### src/rtl/spi_regfile_pkg.sv
// Shared types and address-map helpers for the SPI register-file subnode.
package spi_regfile_pkg;

    typedef enum logic [2:0] {
        ST_CMD     = 3'd0,
        ST_WR_DATA = 3'd1,
        ST_WR_MODE = 3'd2,
        ST_RD_DATA = 3'd3,
        ST_RD_MODE = 3'd4,
        ST_RD_STAT = 3'd5,
        ST_IDLE    = 3'd6
    } state_e;

    // Command layout: MSB is read(1)/write(0), the remaining low bits are the address.
    function automatic int cmd_rw_bit(input int cmd_w);
        return cmd_w - 1;
    endfunction

    function automatic int cmd_addr_w(input int cmd_w);
        return cmd_w - 1;
    endfunction

    function automatic int mode_addr(input int num_regs);
        return num_regs;
    endfunction

    function automatic int stat_addr(input int num_regs);
        return num_regs + 1;
    endfunction

endpackage

### src/rtl/spi_edge_sync.sv
// Multi-flop synchroniser with a one-flop rise/fall detector behind it.
module spi_edge_sync #(
    parameter int   STAGES  = 2,
    parameter logic RST_VAL = 1'b0
) (
    input  logic clk,
    input  logic rst,
    input  logic i_d,
    output logic o_q,
    output logic o_rise,
    output logic o_fall
);

    logic [STAGES-1:0] r_sync;
    logic              r_prev;

    always_ff @(posedge clk or posedge rst) begin
        if (rst) begin
            r_sync <= {STAGES{RST_VAL}};
            r_prev <= RST_VAL;
        end else begin
            r_sync <= STAGES'({r_sync, i_d});
            r_prev <= r_sync[STAGES-1];
        end
    end

    assign o_q    = r_sync[STAGES-1];
    assign o_rise = o_q & ~r_prev;
    assign o_fall = ~o_q & r_prev;

endmodule

### src/rtl/spi_regfile_subnode.sv
// SPI mode-0 subnode exposing NUM_REGS data registers, a mode register and a
// read-only status word; the cipher core writes results back through wrback_*.
module spi_regfile_subnode
    import spi_regfile_pkg::*;
#(
    parameter int NUM_REGS    = 3,
    parameter int REG_W       = 128,
    parameter int MODE_W      = 3,
    parameter int CMD_W       = 5,
    parameter int SYNC_STAGES = 2,
    localparam int SEL_W      = (NUM_REGS > 1) ? $clog2(NUM_REGS) : 1
) (
    input  logic                      clk,
    input  logic                      rst,
    input  logic                      sck,
    input  logic                      csb,
    input  logic                      mosi,
    output logic                      miso,
    input  logic                      wrback_en,
    input  logic [SEL_W-1:0]          wrback_sel,
    input  logic [REG_W-1:0]          wrback_val,
    input  logic                      operation_done,
    output logic [NUM_REGS*REG_W-1:0] regs_flat,
    output logic [MODE_W-1:0]         operation_mode,
    output logic                      operation_ready,
    output logic                      err_flag
);

    localparam int AW     = cmd_addr_w(CMD_W);
    localparam int RW_BIT = cmd_rw_bit(CMD_W);
    localparam int MODE_A = mode_addr(NUM_REGS);
    localparam int STAT_A = stat_addr(NUM_REGS);
    localparam int STAT_W = MODE_W + 2;
    localparam int MAXW   = (REG_W > STAT_W) ? ((REG_W > CMD_W) ? REG_W : CMD_W)
                                             : ((STAT_W > CMD_W) ? STAT_W : CMD_W);
    localparam int CNT_W  = $clog2(MAXW);

    logic w_sck_q, w_sck_rise, w_sck_fall;
    logic w_csb_q, w_csb_rise, w_csb_fall;
    logic w_mosi;
    logic [SYNC_STAGES-1:0] r_mosi_sync;

    state_e r_state, w_state_nx;
    logic [CNT_W-1:0] r_cnt, w_cnt_nx;
    logic [AW-1:0]    r_addr, w_addr_nx, w_dec_addr;
    logic [CMD_W-1:0] r_cmd, w_cmd_nx, w_cmd_sh;
    logic             r_miso, w_miso_nx;
    logic             w_spi_wr, w_mode_wr, w_mode_last, w_stat_done;
    logic [NUM_REGS-1:0][REG_W-1:0] r_regs;
    logic [MODE_W-1:0] r_mode;
    logic              r_ready, r_err;
    logic [MAXW-1:0]   w_rd_word;
    logic [SEL_W-1:0]  w_idx;
    logic              w_wb_ok, w_coll;
    logic              w_unused;

    spi_edge_sync #(.STAGES(SYNC_STAGES), .RST_VAL(1'b0)) u_sck_sync (
        .clk(clk), .rst(rst), .i_d(sck), .o_q(w_sck_q), .o_rise(w_sck_rise), .o_fall(w_sck_fall)
    );

    spi_edge_sync #(.STAGES(SYNC_STAGES), .RST_VAL(1'b1)) u_csb_sync (
        .clk(clk), .rst(rst), .i_d(csb), .o_q(w_csb_q), .o_rise(w_csb_rise), .o_fall(w_csb_fall)
    );

    // mosi gets the same latency as sck so each sampled bit lines up with its rise
    always_ff @(posedge clk or posedge rst) begin
        if (rst) r_mosi_sync <= '0;
        else     r_mosi_sync <= SYNC_STAGES'({r_mosi_sync, mosi});
    end
    assign w_mosi = r_mosi_sync[SYNC_STAGES-1];

    assign w_unused   = &{1'b0, w_sck_q, w_csb_rise, w_csb_fall, r_cmd[CMD_W-1]};
    assign w_cmd_sh   = {r_cmd[CMD_W-2:0], w_mosi};
    assign w_dec_addr = w_cmd_sh[AW-1:0];
    assign w_idx      = r_addr[SEL_W-1:0];
    assign w_wb_ok    = wrback_en && (32'(wrback_sel) < NUM_REGS);
    assign w_coll     = w_spi_wr && w_wb_ok && (wrback_sel == w_idx);

    always_comb begin
        w_rd_word = '0;
        case (r_state)
            ST_RD_DATA: w_rd_word = MAXW'(r_regs[w_idx]);
            ST_RD_MODE: w_rd_word = MAXW'(r_mode);
            ST_RD_STAT: w_rd_word = MAXW'({r_err, r_ready, r_mode});
            default:    ;
        endcase
    end

    always_comb begin
        w_state_nx  = r_state;
        w_cnt_nx    = r_cnt;
        w_addr_nx   = r_addr;
        w_cmd_nx    = r_cmd;
        w_miso_nx   = r_miso;
        w_spi_wr    = 1'b0;
        w_mode_wr   = 1'b0;
        w_mode_last = 1'b0;
        w_stat_done = 1'b0;
        if (w_csb_q) begin
            w_state_nx = ST_CMD;
            w_cnt_nx   = CNT_W'(CMD_W - 1);
            w_cmd_nx   = '0;
            w_miso_nx  = 1'b1;
        end else begin
            if (w_sck_rise) begin
                case (r_state)
                    ST_CMD: begin
                        w_cmd_nx = w_cmd_sh;
                        if (r_cnt == '0) begin
                            if (32'(w_dec_addr) < NUM_REGS) begin
                                w_state_nx = w_cmd_sh[RW_BIT] ? ST_RD_DATA : ST_WR_DATA;
                                w_cnt_nx   = CNT_W'(REG_W - 1);
                                w_addr_nx  = w_dec_addr;
                            end else if (32'(w_dec_addr) == MODE_A) begin
                                w_state_nx = w_cmd_sh[RW_BIT] ? ST_RD_MODE : ST_WR_MODE;
                                w_cnt_nx   = CNT_W'(MODE_W - 1);
                            end else if ((32'(w_dec_addr) == STAT_A) && w_cmd_sh[RW_BIT]) begin
                                w_state_nx = ST_RD_STAT;
                                w_cnt_nx   = CNT_W'(STAT_W - 1);
                            end else begin
                                w_state_nx = ST_IDLE;
                            end
                        end else begin
                            w_cnt_nx = r_cnt - 1'b1;
                        end
                    end
                    ST_WR_DATA, ST_RD_DATA: begin
                        w_spi_wr = (r_state == ST_WR_DATA);
                        if (r_cnt == '0) begin
                            // burst: roll into the next register until the last one
                            if (32'(r_addr) + 1 < NUM_REGS) begin
                                w_addr_nx = r_addr + 1'b1;
                                w_cnt_nx  = CNT_W'(REG_W - 1);
                            end else begin
                                w_state_nx = ST_IDLE;
                            end
                        end else begin
                            w_cnt_nx = r_cnt - 1'b1;
                        end
                    end
                    ST_WR_MODE, ST_RD_MODE, ST_RD_STAT: begin
                        w_mode_wr = (r_state == ST_WR_MODE);
                        if (r_cnt == '0) begin
                            w_mode_last = (r_state == ST_WR_MODE);
                            w_stat_done = (r_state == ST_RD_STAT);
                            w_state_nx  = ST_IDLE;
                        end else begin
                            w_cnt_nx = r_cnt - 1'b1;
                        end
                    end
                    default: ;
                endcase
            end
            if (w_sck_fall) begin
                if (r_state inside {ST_RD_DATA, ST_RD_MODE, ST_RD_STAT})
                    w_miso_nx = w_rd_word[r_cnt];
                else
                    w_miso_nx = 1'b1;
            end
        end
    end

    always_ff @(posedge clk or posedge rst) begin
        if (rst) begin
            r_state <= ST_CMD;
            r_cnt   <= CNT_W'(CMD_W - 1);
            r_addr  <= '0;
            r_cmd   <= '0;
            r_miso  <= 1'b1;
        end else begin
            r_state <= w_state_nx;
            r_cnt   <= w_cnt_nx;
            r_addr  <= w_addr_nx;
            r_cmd   <= w_cmd_nx;
            r_miso  <= w_miso_nx;
        end
    end

    // write-back has priority over an SPI shift into the same register
    always_ff @(posedge clk or posedge rst) begin
        if (rst) begin
            r_regs <= '0;
        end else begin
            if (w_spi_wr && !w_coll) r_regs[w_idx] <= {r_regs[w_idx][REG_W-2:0], w_mosi};
            if (w_wb_ok)             r_regs[wrback_sel] <= wrback_val;
        end
    end

    always_ff @(posedge clk or posedge rst) begin
        if (rst) begin
            r_mode  <= '0;
            r_ready <= 1'b0;
            r_err   <= 1'b0;
        end else begin
            if (w_mode_wr) r_mode <= {r_mode[MODE_W-2:0], w_mosi};
            if (operation_done)   r_ready <= 1'b0;
            else if (w_mode_last) r_ready <= 1'b1;
            if (w_coll)           r_err <= 1'b1;
            else if (w_stat_done) r_err <= 1'b0;
        end
    end

    assign miso            = r_miso;
    assign regs_flat       = r_regs;
    assign operation_mode  = r_mode;
    assign operation_ready = r_ready;
    assign err_flag        = r_err;

endmodule
### config.mk
export PLATFORM = asap7
export DESIGN_NAME = spi_regfile_subnode
export DESIGN_NICKNAME = d
export VERILOG_FILES = /design/src/rtl/spi_regfile_pkg.sv /design/src/rtl/spi_edge_sync.sv /design/src/rtl/spi_regfile_subnode.sv
export SDC_FILE = /design/constraint.sdc
export NUM_CORES = 1
export LEC_CHECK = 0
export ABC_CLOCK_PERIOD_IN_PS = 1175
export BUFFER_PORTS_ARGS = -buffer_cell BUFx2_ASAP7_75t_R
export CAP_MARGIN = 30
export CELL_PAD_IN_SITES_DETAIL_PLACEMENT = 0
export CELL_PAD_IN_SITES_GLOBAL_PLACEMENT = 1
export CORE_UTILIZATION = 41
export CORNER = BC
export DETAILED_ROUTE_END_ITERATION = 10
export PLACE_DENSITY = 0.75
export SYNTH_ARGS = -nofsm -noshare
export SYNTH_HDL_FRONTEND = slang
export SYNTH_SLANG_ARGS = --single-unit
export TNS_END_PERCENT = 50
### constraint.sdc
# times in ps, capacitances in fF
create_clock -name clk -period 1175 [get_ports clk]
set_input_delay 235 -clock clk [delete_from_list [all_inputs] [get_ports clk]]
set_output_delay 235 -clock clk [all_outputs]
set_load 1 [all_outputs]
# Yosys cells after proc, flatten, opt, wreduce, memory -nomap -nowiden
# Cells that the tools add are included.
# word_totals
register_bits	415
inputBits	137
output_inout_bits	390
wordCells	138
# op_classes
n_addsub	3
order_cmp	8
n_eq_ne	19
n_mux	64
bitwise_logic	5
n_reduce_logical	24
# ops
operator	n
$bwmux 384	2
$mux 384	2
$demux 128 s2	2
$mux 128	3
$pmux 128 s3	1
$bmux 128 s2	1
$mux 7	9
$mux 4	7
$mux 3	9
$mux 1	22
$pmux 7 s3	1
$ne 3x2->1 const B	5
$reduce_bool 2->1	6
$pmux 3 s3	1
$lt 7x8->1 const B	1
$ne 2x2->1 const B	4
$pmux 4 s2	1
$bmux 1 s7	1
$logic_and 1x1->1	7
$logic_not 7->1	1
$reduce_and 7->1	1
$sub 7x1->7 const B	1
$eq 3x2->1 const B	2
$eq 3x3->1 const B	2
other kinds (25)	31

# Depth between registers and ports, before layout
# Gate-level depths: netlist of run 1.
# depth
word_depth	12
ltp_mapped	12
depth_no_buf	9

# Cells and area by module
# A second synthesis of run 1 with hierarchy kept.
# unflattened
cells_unflattened	2616
hier_area_um2	357.749
# by_module_without_submodules
mod	instances	cells_each	area_per_inst_um2
spi_regfile_subnode	1	2598	354.571
spi_edge_sync	2	9	1.589

# Worst setup path after synthesis of run 1
# OpenSTA, ideal clock, no wires.
# synth_timing
path_type	input to register
from	input port wrback_sel[1]
to	register r_regs, in the netlist regs_flat[257]
arrival_ps	415.3
t_required_ps	1160.2
path_slack_ps	744.9
cell_stages	11
path_buffers	2
path_cell_list	INVx1 > AND2x2 > AO32x1 > NAND2x1 > NAND2x1 > OR3x1 > BUFx2 > BUFx3 > NAND2x1 > OA211x2 > AO21x1
# synth_via
elab_chain_len	9
elab_cells_between_ends	15
classes_between	order compare: 3; eq/ne: 1; mux: 5; reduce/logical: 6
# synth_rtl
element	line	source
start, declared	spi_regfile_subnode.sv:20	input logic [SEL_W-1:0] wrback_sel,
$lt 2x2->1	spi_regfile_subnode.sv:76	assign w_wb_ok = wrback_en && (32'(wrback_sel) < NUM_REGS);
$logic_and 1x1->1	spi_regfile_subnode.sv:76	
$logic_and 1x1->1 (2 in series)	spi_regfile_subnode.sv:77	assign w_coll = w_spi_wr && w_wb_ok && (wrback_sel == w_idx);
$logic_not 1->1	spi_regfile_subnode.sv:184	if (w_spi_wr && !w_coll) r_regs[w_idx] <= {r_regs[w_idx][REG_W-2:0], w_mosi};
$logic_and 1x1->1	spi_regfile_subnode.sv:184	
$mux 384	spi_regfile_subnode.sv:184	
$bwmux 384	spi_regfile_subnode.sv:185	if (w_wb_ok) r_regs[wrback_sel] <= wrback_val;
$mux 384 *	spi_regfile_subnode.sv:185	
end signal, assigned by index	spi_regfile_subnode.sv:184	
end signal, assigned by index	spi_regfile_subnode.sv:185	
end, declared	spi_regfile_subnode.sv:49	logic [NUM_REGS-1:0][REG_W-1:0] r_regs;
# Mark *: on every way between the ends. The rest lies on a longest branch, timed or not.
# A chain may end at the register's enable or synchronous reset.

# Final worst setup path of run 1
# layout_timing
from	input port wrback_sel[1]
to	register r_regs, in the netlist regs_flat[29]
# The elaborated chain is that of the path after synthesis.

==> run metrics, run 1 <==
gpl congestion 0.591; Seq. cell area 157 um^2; unrepaired setup endpoints after global routing no; worst endpoint required time 1240 ps; Slew Viols, Final 0; vias in the first global route 27.5k; final antenna-violating net count 0; max cap viols 0; Mapped Area 357 um^2; DR WL/cell 3.34 um; startpoint types primary input; Synth warnings 1; Die Area 992 um^2; Vias/cell 8.56; H-tree depth 1; crit-path cells BUFx2 > INVx1 > AND2x2 > AO32x1 > NAND2x1 > AND4x2 > OR2x4 > BUFx6f > NOR2x1 > AO221x1; Iteration-0 DRC Markers 1,144; Final Skew 12.4 ps; CTS Buffer Depth 3; Die Width 31.5 um; largest family of logic cells by synthesized area compound AO/OA/AOI/OAI gates; crit-path max FO 71; CTS tree done; Site Rows 108; post-CTS resize count 0; maximum VDD drop 3.67 mV; insertion delay of the later-clocked pin in the worst-skew pair 77 ps; WL M2 4.03 mm; fill count 4,628; Worst setup EP type flop; Min-Delay Path Class flop to flop; I/O Pins 527; final hold violation count 0; Crit path largest cell delay 98 ps; critical path's slowest cell OR2x4; critical path class primary input to flop; WL M4 1.76 mm; slew of the pin with the lowest slew margin 304 ps; Crit path arrival time 679 ps; Reg clk slew, reported paths 14 ps; Crit path max-delay family simple AND/OR/NAND/NOR gates; Final nets 3,510; commonest non-fill, non-tap cell in the layout BUFx2; GR Overflow Total 0; adder-cell area share of the yosys netlist 0; Ant. Diodes 0; hold buffer count at cts 0; simple-gate share of the synthesized area 0.157; clock sinks 415; post-synthesis cell type count 42; area grow syn2layout 17.4%; Crit path buffers/inverters 3; setup_tns 0 ps; PortBufs 526; GRT Total Usage 0.141; DP HPWL 7.78 mm; Worst slew margin 0.0501; Initial Util 0.416; register area share after synthesis 0.441; Routed WL 12.2 mm; Peak Freq 1630 MHz; footprint of the multi-input gates 164 um^2; Pwr Total 0.00235 W; status finished, final reports clean; commonest non-fill, non-tap cells in the layout 527 x BUFx2, 415 x DFFASRHQNx1, 415 x TIEHIx1; via count 31.4k; global-route wire length before repair 17.4 mm; share of layout cells above drive strength 1 0.281; power density over cell area 5610 mW/mm^2; clk root buf BUFx8; core area 858 um^2; largest net degree at the start of global routing 134; Die Y 31.5 um; routed wl M3 5.82 mm; TritonCTS Buffers 24; Compound-Gate Fraction of Synth Area 0.300; total iterations of the first detailed-routing run 5; number of synthesized register bits 415; setup violators final 0; Mapped Cells 2,602; post-CTS setup buffer count 0; Leak Pwr 187 nW; DRC 0; XOR/XNOR Fraction of Synth Area 0.000899; min Tclk post-route 615 ps; synthesized area per cell 0.137 um^2; Tcrit/Tclk final 0.523
[cells by family (layout without fill, tap and decap cells)]
logic type	after synthesis	in the layout
compound gates	905	905
xor+xnor	2	2
buf+inv	643	1018
flops	415	415
other cells	1	415
simple gates	636	636
[state kept, by name, indices dropped and copies added, names as in the netlist, 3 cells and up]
name and flops:
regs_flat 384, r_cnt 7, r_addr 4, r_cmd 4, operation_mode 3, r_state 3
[worst paths after layout]
kind                                           from                             end  slack, ps  cells after the start
setup / recovery                      wrback_sel[1]         regs_flat[29]$_DFF_PP0_        560                     10
hold / removal             r_mosi_sync[0]$_DFF_PP0_        r_mosi_sync[1]$_DFF_PP0_         31                      1
setup reg to reg              r_addr[0]$_DFFE_PP0P_         regs_flat[29]$_DFF_PP0_        616                      9
hold reg to reg            r_mosi_sync[0]$_DFF_PP0_        r_mosi_sync[1]$_DFF_PP0_         31                      1
max in group asynchronous                       rst  u_csb_sync.r_sync[0]$_DFF_PP1_        712                      4
min in group asynchronous                       rst        regs_flat[228]$_DFF_PP0_        165                      2
[routing by layer]
layer	share of wire	vias to the layer above	global-route usage
M7	0	-	0
M6	0.00025	0	0
M5	0.050	4	0.0400
M4	0.14	500	0.0426
M3	0.48	3256	0.282
M2	0.33	17400	0.326
M1	-	10200	-
[power by group]
group | internal [W] | total (W) | switching [W]
clock network | 0.000228 | 0.000436 | 0.000208
registers | 0.000618 | 0.000747 | 0.000129
logic | 0.000558 | 0.00117 | 0.000610
total | 0.00140 | 0.00235 | 0.000946
[worst register-to-register path: stages (launching register included)]
cell and delay (ps):
DFFASRHQNx1 48, INVx2 24, AND2x4 50, AO32x1 54, NAND2x1 15, AND4x2 98
OR2x4 109, BUFx6f 64, NOR2x1 65, AO221x1 26
[Yosys cell counts (all sizes together)]
cell type / n / area, um^2
AND4: 9 / 0.919
AO33: 1 / 0.146
DFFASRHQN: 415 / 157
AO222: 12 / 2.10
OA22: 4 / 0.583
AOI21: 3 / 0.350
AND5: 3 / 0.350
AOI211: 1 / 0.175
AO22: 11 / 1.44
XNOR2: 1 / 0.160
BUF: 225 / 17.6
AO21: 283 / 24.8
OAI21: 8 / 0.933
OA221: 3 / 0.700
AO32: 7 / 0.816
OR4: 5 / 0.510
AO211: 1 / 0.233
OAI22: 19 / 2.77
AOI22: 1 / 0.146
OR2: 19 / 1.66
AND2: 13 / 1.20
OA21: 17 / 1.74
OA211: 264 / 30.8
AO221: 268 / 39.1
TIEHI: 1 / 0.0437
XOR2: 1 / 0.160
AO31: 1 / 0.233
NAND2: 281 / 24.6
INV: 418 / 18.3
OR3: 18 / 1.57
OA31: 1 / 0.219
OR5: 1 / 0.117
NOR2: 261 / 22.8
AND3: 26 / 2.29
[stage by stage]
step           utilization  cells  hold slack, ps  instance area [um^2]  worst slack, ps
2_1_floorplan            -   3016            30.8                   375              398
3_3_place_gp         0.473   3611            31.1                   406              504
3_5_place_dp         0.475   3614            31.1                   407              491
4_1_cts              0.487   3658            31.2                   418              571
5_1_grt              0.488   3662            31.4                   419              549
6_report             0.488   3662            30.8                   419              560
[layout make-up]
class,count,area share
multi-input combinational,1543,0.391
sequential,415,0.376
timing repair buffer,556,0.103
inverter,418,0.0439
tie,415,0.0433
clock buffer,33,0.0219
tap,271,0.0189
clock inverter,11,0.00265
(Power assumes the default switching activity.)
==> run 2: changes to the inputs <==
--- a/config.mk
+++ b/config.mk
@@ -5,12 +5,12 @@
 export SDC_FILE = /design/constraint.sdc
 export NUM_CORES = 1
 export LEC_CHECK = 0
-export ABC_CLOCK_PERIOD_IN_PS = 1175
+export ABC_CLOCK_PERIOD_IN_PS = 570
 export BUFFER_PORTS_ARGS = -buffer_cell BUFx2_ASAP7_75t_R
 export CAP_MARGIN = 30
 export CELL_PAD_IN_SITES_DETAIL_PLACEMENT = 0
 export CELL_PAD_IN_SITES_GLOBAL_PLACEMENT = 1
-export CORE_UTILIZATION = 41
+export CORE_UTILIZATION = 43
 export CORNER = BC
 export DETAILED_ROUTE_END_ITERATION = 10
 export PLACE_DENSITY = 0.75
==> constraint.sdc (replaced) <==
# times in ps, capacitances in fF
create_clock -name clk -period 570 [get_ports clk]
set_input_delay 114 -clock clk [delete_from_list [all_inputs] [get_ports clk]]
set_output_delay 114 -clock clk [all_outputs]
set_load 1 [all_outputs]
==> run metrics, run 2 (synthesized netlist as in run 1, its figures left out) <==
Routed WL 12.1 mm (-0.76%); Die Area 949 um^2 (-4.4%); Vias/cell 8.62 (+0.61%); GR Overflow Total 0 (unchanged); commonest non-fill, non-tap cell in the layout BUFx2; Reg clk slew, reported paths 15 ps (about the same); Final nets 3,514 (+0.11%); I/O Pins 527 (unchanged); via count 31.5k (+0.45%); Slew Viols, Final 0 (unchanged); PortBufs 526 (unchanged); GRT Total Usage 0.146 (+0.00531); status finished, final reports clean; max cap viols 0 (unchanged); Crit path largest cell delay 67 ps (-31 ps); unrepaired setup endpoints after global routing no; largest net degree at the start of global routing 134 (unchanged); DR WL/cell 3.32 um (-0.60%); post-CTS setup buffer count 0 (unchanged); min Tclk post-route 435 ps; H-tree depth 1 (unchanged); maximum VDD drop 4.06 mV (+11%); core area 824 um^2 (-4.0%); area grow syn2layout 17.0%; Final Skew 8.79 ps (-3.62 ps); slew of the pin with the lowest slew margin 287 ps (-16.6 ps); critical path's slowest cell OR3x4; worst endpoint required time 630 ps (-609 ps); crit-path cells INVx2 > AND2x4 > AO32x1 > NAND2x1 > NAND2x1 > OR3x4 > BUFx6f > NAND2x1 > OA211x2 > AO21x1; setup_tns 0 ps (unchanged); TritonCTS Buffers 24 (unchanged); commonest non-fill, non-tap cells in the layout 528 x BUFx2, 415 x DFFASRHQNx1, 415 x TIEHIx1; Peak Freq 2300 MHz; Ant. Diodes 0 (unchanged); power density over cell area 11,500 mW/mm^2 (+110%); hold buffer count at cts 0 (unchanged); Site Rows 106 (-1.9%); critical path class flop to flop; clock sinks 415 (unchanged); Die Width 30.8 um (-2.2%); final antenna-violating net count 0 (unchanged); gpl congestion 0.585 (-0.88%); Initial Util 0.433 (+0.0174); total iterations of the first detailed-routing run 5 (unchanged); crit-path max FO 70 (-1.4%); Crit path arrival time 496 ps (-184 ps); Die Y 30.8 um (-2.2%); number of flip-flops in the largest register 384 (unchanged); most numerous cell on the critical path NAND2x1; insertion delay of the later-clocked pin in the worst-skew pair 76 ps (about the same); Leak Pwr 185 nW (-1.1%); CTS tree done; setup violators final 0 (unchanged); Worst slew margin 0.102 (+0.0519); Worst setup EP type flop; startpoint types flop; final hold violation count 0 (unchanged); fill count 4,503 (-2.7%); vias in the first global route 27.2k (-0.88%); DRC 0 (unchanged); CTS Buffer Depth 3 (unchanged); final hold slack 32.0 ps (+1.19 ps); DP HPWL 7.71 mm (-0.94%); post-CTS resize count 0 (unchanged); Tcrit/Tclk final 0.764; global-route wire length before repair 17.4 mm (-0.16%); Iteration-0 DRC Markers 1,236 (+8.0%); Min-Delay Path Class flop to flop; share of layout cells above drive strength 1 0.281 (about the same); clk root buf BUFx8
==> run 2: layout make-up <==
cell class | count | area [um^2] | share of cell area
multi-input cells | 1543 | 164 | 0.392
flip-flops and latches | 415 | 157 | 0.377
repair buffers | 560 | 42.6 | 0.102
inverters | 418 | 18.4 | 0.0441
tie cells | 415 | 18.2 | 0.0435
clock buffers | 33 | 9.01 | 0.0216
well taps | 266 | 7.76 | 0.0186
clock inverters | 6 | 0.525 | 0.00126
==> run 2: routing by layer <==
layer / part of all wire / track usage / wire [um]
M4: 0.15 / 0.0418 / 1820
M7: 0 / 0.000233 / 0
M5: 0.035 / 0.0312 / 430
M3: 0.48 / 0.293 / 5790
M2: 0.34 / 0.350 / 4090
M6: 0 / 0 / 0
==> run 2: worst paths after layout <==
check	startpoint	end	slack [ps]	cells after the start
worst max-delay path	r_addr[0]$_DFFE_PP0P_	regs_flat[292]$_DFF_PP0_	135	10
worst min-delay path	u_csb_sync.r_sync[0]$_DFF_PP1_	u_csb_sync.r_sync[1]$_DFF_PP1_	32	1
worst max register to register	r_addr[0]$_DFFE_PP0P_	regs_flat[292]$_DFF_PP0_	135	10
worst min register to register	u_csb_sync.r_sync[0]$_DFF_PP1_	u_csb_sync.r_sync[1]$_DFF_PP1_	32	1
max in group asynchronous	rst	u_csb_sync.r_sync[0]$_DFF_PP1_	381	3
min in group asynchronous	rst	regs_flat[100]$_DFF_PP0_	47	2
==> run 2: where the power goes <==
part	switching (W)	internal, W
Sequential	0.000268	0.00127
Combinational	0.00125	0.00115
Clock	0.000411	0.000452
Total	0.00193	0.00288
==> run 2: metrics by stage <==
stage                     instances  utilization  power (W)  setup slack [ps]  cell area (um^2)
after global routing           3656        0.507    0.00494               134               418
after detailed placement       3617        0.495    0.00392               159               408
after global placement         3616        0.495    0.00390               163               408
after CTS                      3656        0.507    0.00478               155               418
after floorplan                3016            -    0.00331              92.3               375
final                          3656        0.507    0.00481               135               418
==> run 2: worst max-delay path, delay by kind of cell (launching register included) <==
kind            cells  cell delay (ps)
simple gates        5              172
compound gates      3               83
buf+inv             2               61
flops               1               48
==> run 3: changes to the inputs <==
--- a/config.mk
+++ b/config.mk
@@ -5,7 +5,7 @@
 export SDC_FILE = /design/constraint.sdc
 export NUM_CORES = 1
 export LEC_CHECK = 0
-export ABC_CLOCK_PERIOD_IN_PS = 570
+export ABC_CLOCK_PERIOD_IN_PS = 430
 export BUFFER_PORTS_ARGS = -buffer_cell BUFx2_ASAP7_75t_R
 export CAP_MARGIN = 30
 export CELL_PAD_IN_SITES_DETAIL_PLACEMENT = 0
==> constraint.sdc (replaced) <==
# times in ps, capacitances in fF
create_clock -name clk -period 430 [get_ports clk]
set_input_delay 86 -clock clk [delete_from_list [all_inputs] [get_ports clk]]
set_output_delay 86 -clock clk [all_outputs]
set_load 1 [all_outputs]
==> run metrics, run 3 (synthesized netlist as in run 1, its figures left out) <==
gpl congestion 0.591 (+0.87%); failing checks slew limit; H-tree depth 1 (unchanged); I/O Pins 527 (unchanged); hold buffer count at cts 0 (unchanged); largest net degree at the start of global routing 134 (unchanged); clk root buf BUFx8; vias in the first global route 27.2k (+0.055%); DR WL/cell 3.35 um (+0.87%); WL M4 1.80 mm (-1.3%); Peak Freq 2720 MHz (+18%); routed wl M3 5.86 mm (+1.2%); Min-Delay Path Class primary input to flop; GRT Total Usage 0.149 (+0.00247); CTS Buffer Depth 3 (unchanged); fill count 4,469 (-0.76%); worst endpoint required time 486 ps (-145 ps); area grow syn2layout 18.1%; Ant. Diodes 0 (unchanged); Seq. cell area 157 um^2 (unchanged); Die Width 30.8 um (unchanged); setup_tns 0 ps (unchanged); commonest non-fill, non-tap cells in the layout 526 x BUFx2, 415 x DFFASRHQNx1, 415 x TIEHIx1; clock sinks 415 (unchanged); crit path launch r_addr[0]$_DFFE_PP0P_; post-CTS setup buffer count 0 (unchanged); RR Startpoint r_addr[0]$_DFFE_PP0P_; Iteration-0 DRC Markers 1,277 (+3.3%); Initial Util 0.433 (unchanged); slew of the pin with the lowest slew margin 415 ps (+127 ps); final setup margin 61.9 ps (-72.8 ps); Worst slew margin -0.296 (-0.398); WL M2 4.21 mm (+2.9%); final hold violation count 0 (unchanged); Reg clk slew, reported paths 14 ps (about the same); status finished, violations left; insertion delay of the later-clocked pin in the worst-skew pair 77 ps (about the same); DR top layer M6; Vias/cell 8.56 (-0.64%); post-CTS resize count 0 (unchanged); max cap viols 0 (unchanged); power density over cell area 15,400 mW/mm^2 (+33%); Worst setup EP type flop; commonest non-fill, non-tap cell in the layout BUFx2; GR Overflow Total 0 (unchanged); DP HPWL 7.95 mm (+3.1%); Final Skew 9.04 ps (+0.254 ps); core area 824 um^2 (unchanged); Final nets 3,536 (+0.63%); share of layout cells above drive strength 1 0.286 (+0.00548); min Tclk post-route 368 ps (-67.2 ps); number of flip-flops in the largest register 384 (unchanged); DRC 0 (unchanged); crit-path max FO 133 (+90%); Die Area 949 um^2 (unchanged); Hold Startpoint sck; footprint of the multi-input gates 164 um^2 (about the same); Leak Pwr 188 nW (+2.0%); setup violators final 0 (unchanged); DP Worst Slack 76.4 ps (-82.8 ps); TritonCTS Buffers 24 (unchanged); Die Y 30.8 um (unchanged); via count 31.5k (+0.063%); final antenna-violating net count 0 (unchanged); maximum VDD drop 6.01 mV (+48%); critical path class flop to flop; Crit path arrival time 424 ps (-72 ps); PortBufs 526 (unchanged); startpoint types flop; Site Rows 106 (unchanged); Routed WL 12.3 mm (+1.6%); global-route wire length before repair 17.6 mm (+1.1%); Tcrit/Tclk final 0.856 (+0.0924); total iterations of the first detailed-routing run 5 (unchanged); CTS tree done; unrepaired setup endpoints after global routing no; Slew Viols, Final 59 (+59)
==> run 3: area by class of cell <==
class                           instances  area share
Clock buffer                           36      0.0239
Clock inverter                          7     0.00194
Inverter                              418      0.0437
Multi-Input combinational cell       1543       0.389
Sequential cell                       415       0.373
Tap cell                              266      0.0184
Tie cell                              415      0.0431
Timing Repair Buffer                  582       0.107
==> run 3: per-stage QoR <==
stage	total power (W)	hold slack (ps)	util	cells	instance area [um^2]
after floorplan	0.00438	30.8	-	3016	375
after global placement	0.00520	31.2	0.498	3639	410
after detailed placement	0.00522	31.3	0.498	3639	410
after CTS	0.00644	6.62	0.511	3682	421
after global routing	0.00665	6.66	0.511	3682	421
final	0.00648	11.9	0.511	3682	421
==> run 3: per-layer routing <==
layer	track usage	up-vias
M1	-	10200
M2	0.356	17600
M3	0.297	3298
M4	0.0434	424
M5	0.0322	2
M6	0	0
M7	0	-
==> run 3: worst paths after layout <==
kind                                                        to  slack, ps  cells past startpoint
worst min-delay path            u_sck_sync.r_sync[0]$_DFF_PP0_         12                      1
worst max register to register        regs_flat[362]$_DFF_PP0_         62                      9
worst max-delay path                  regs_flat[362]$_DFF_PP0_         62                      9
min in group asynchronous             regs_flat[227]$_DFF_PP0_         21                      2
max in group asynchronous             regs_flat[311]$_DFF_PP0_        182                      3
worst min register to register  u_csb_sync.r_sync[1]$_DFF_PP1_         28                      1
==> run 3: power breakdown <==
part           total (W)  switching [W]  internal, W
clock            0.00123       0.000556     0.000677
sequential       0.00203       0.000342      0.00169
combinational    0.00321        0.00169      0.00152
==> run 3: worst max-delay path: stages, from the launching register on <==
cell and delay [ps]:
DFFASRHQNx1 49, BUFx6f 49, AO32x1 40, NAND2x1 16, NAND2x1 8, OR3x4 45
BUFx6f 27, NAND2x1 22, OA211x2 22, AO21x1 13
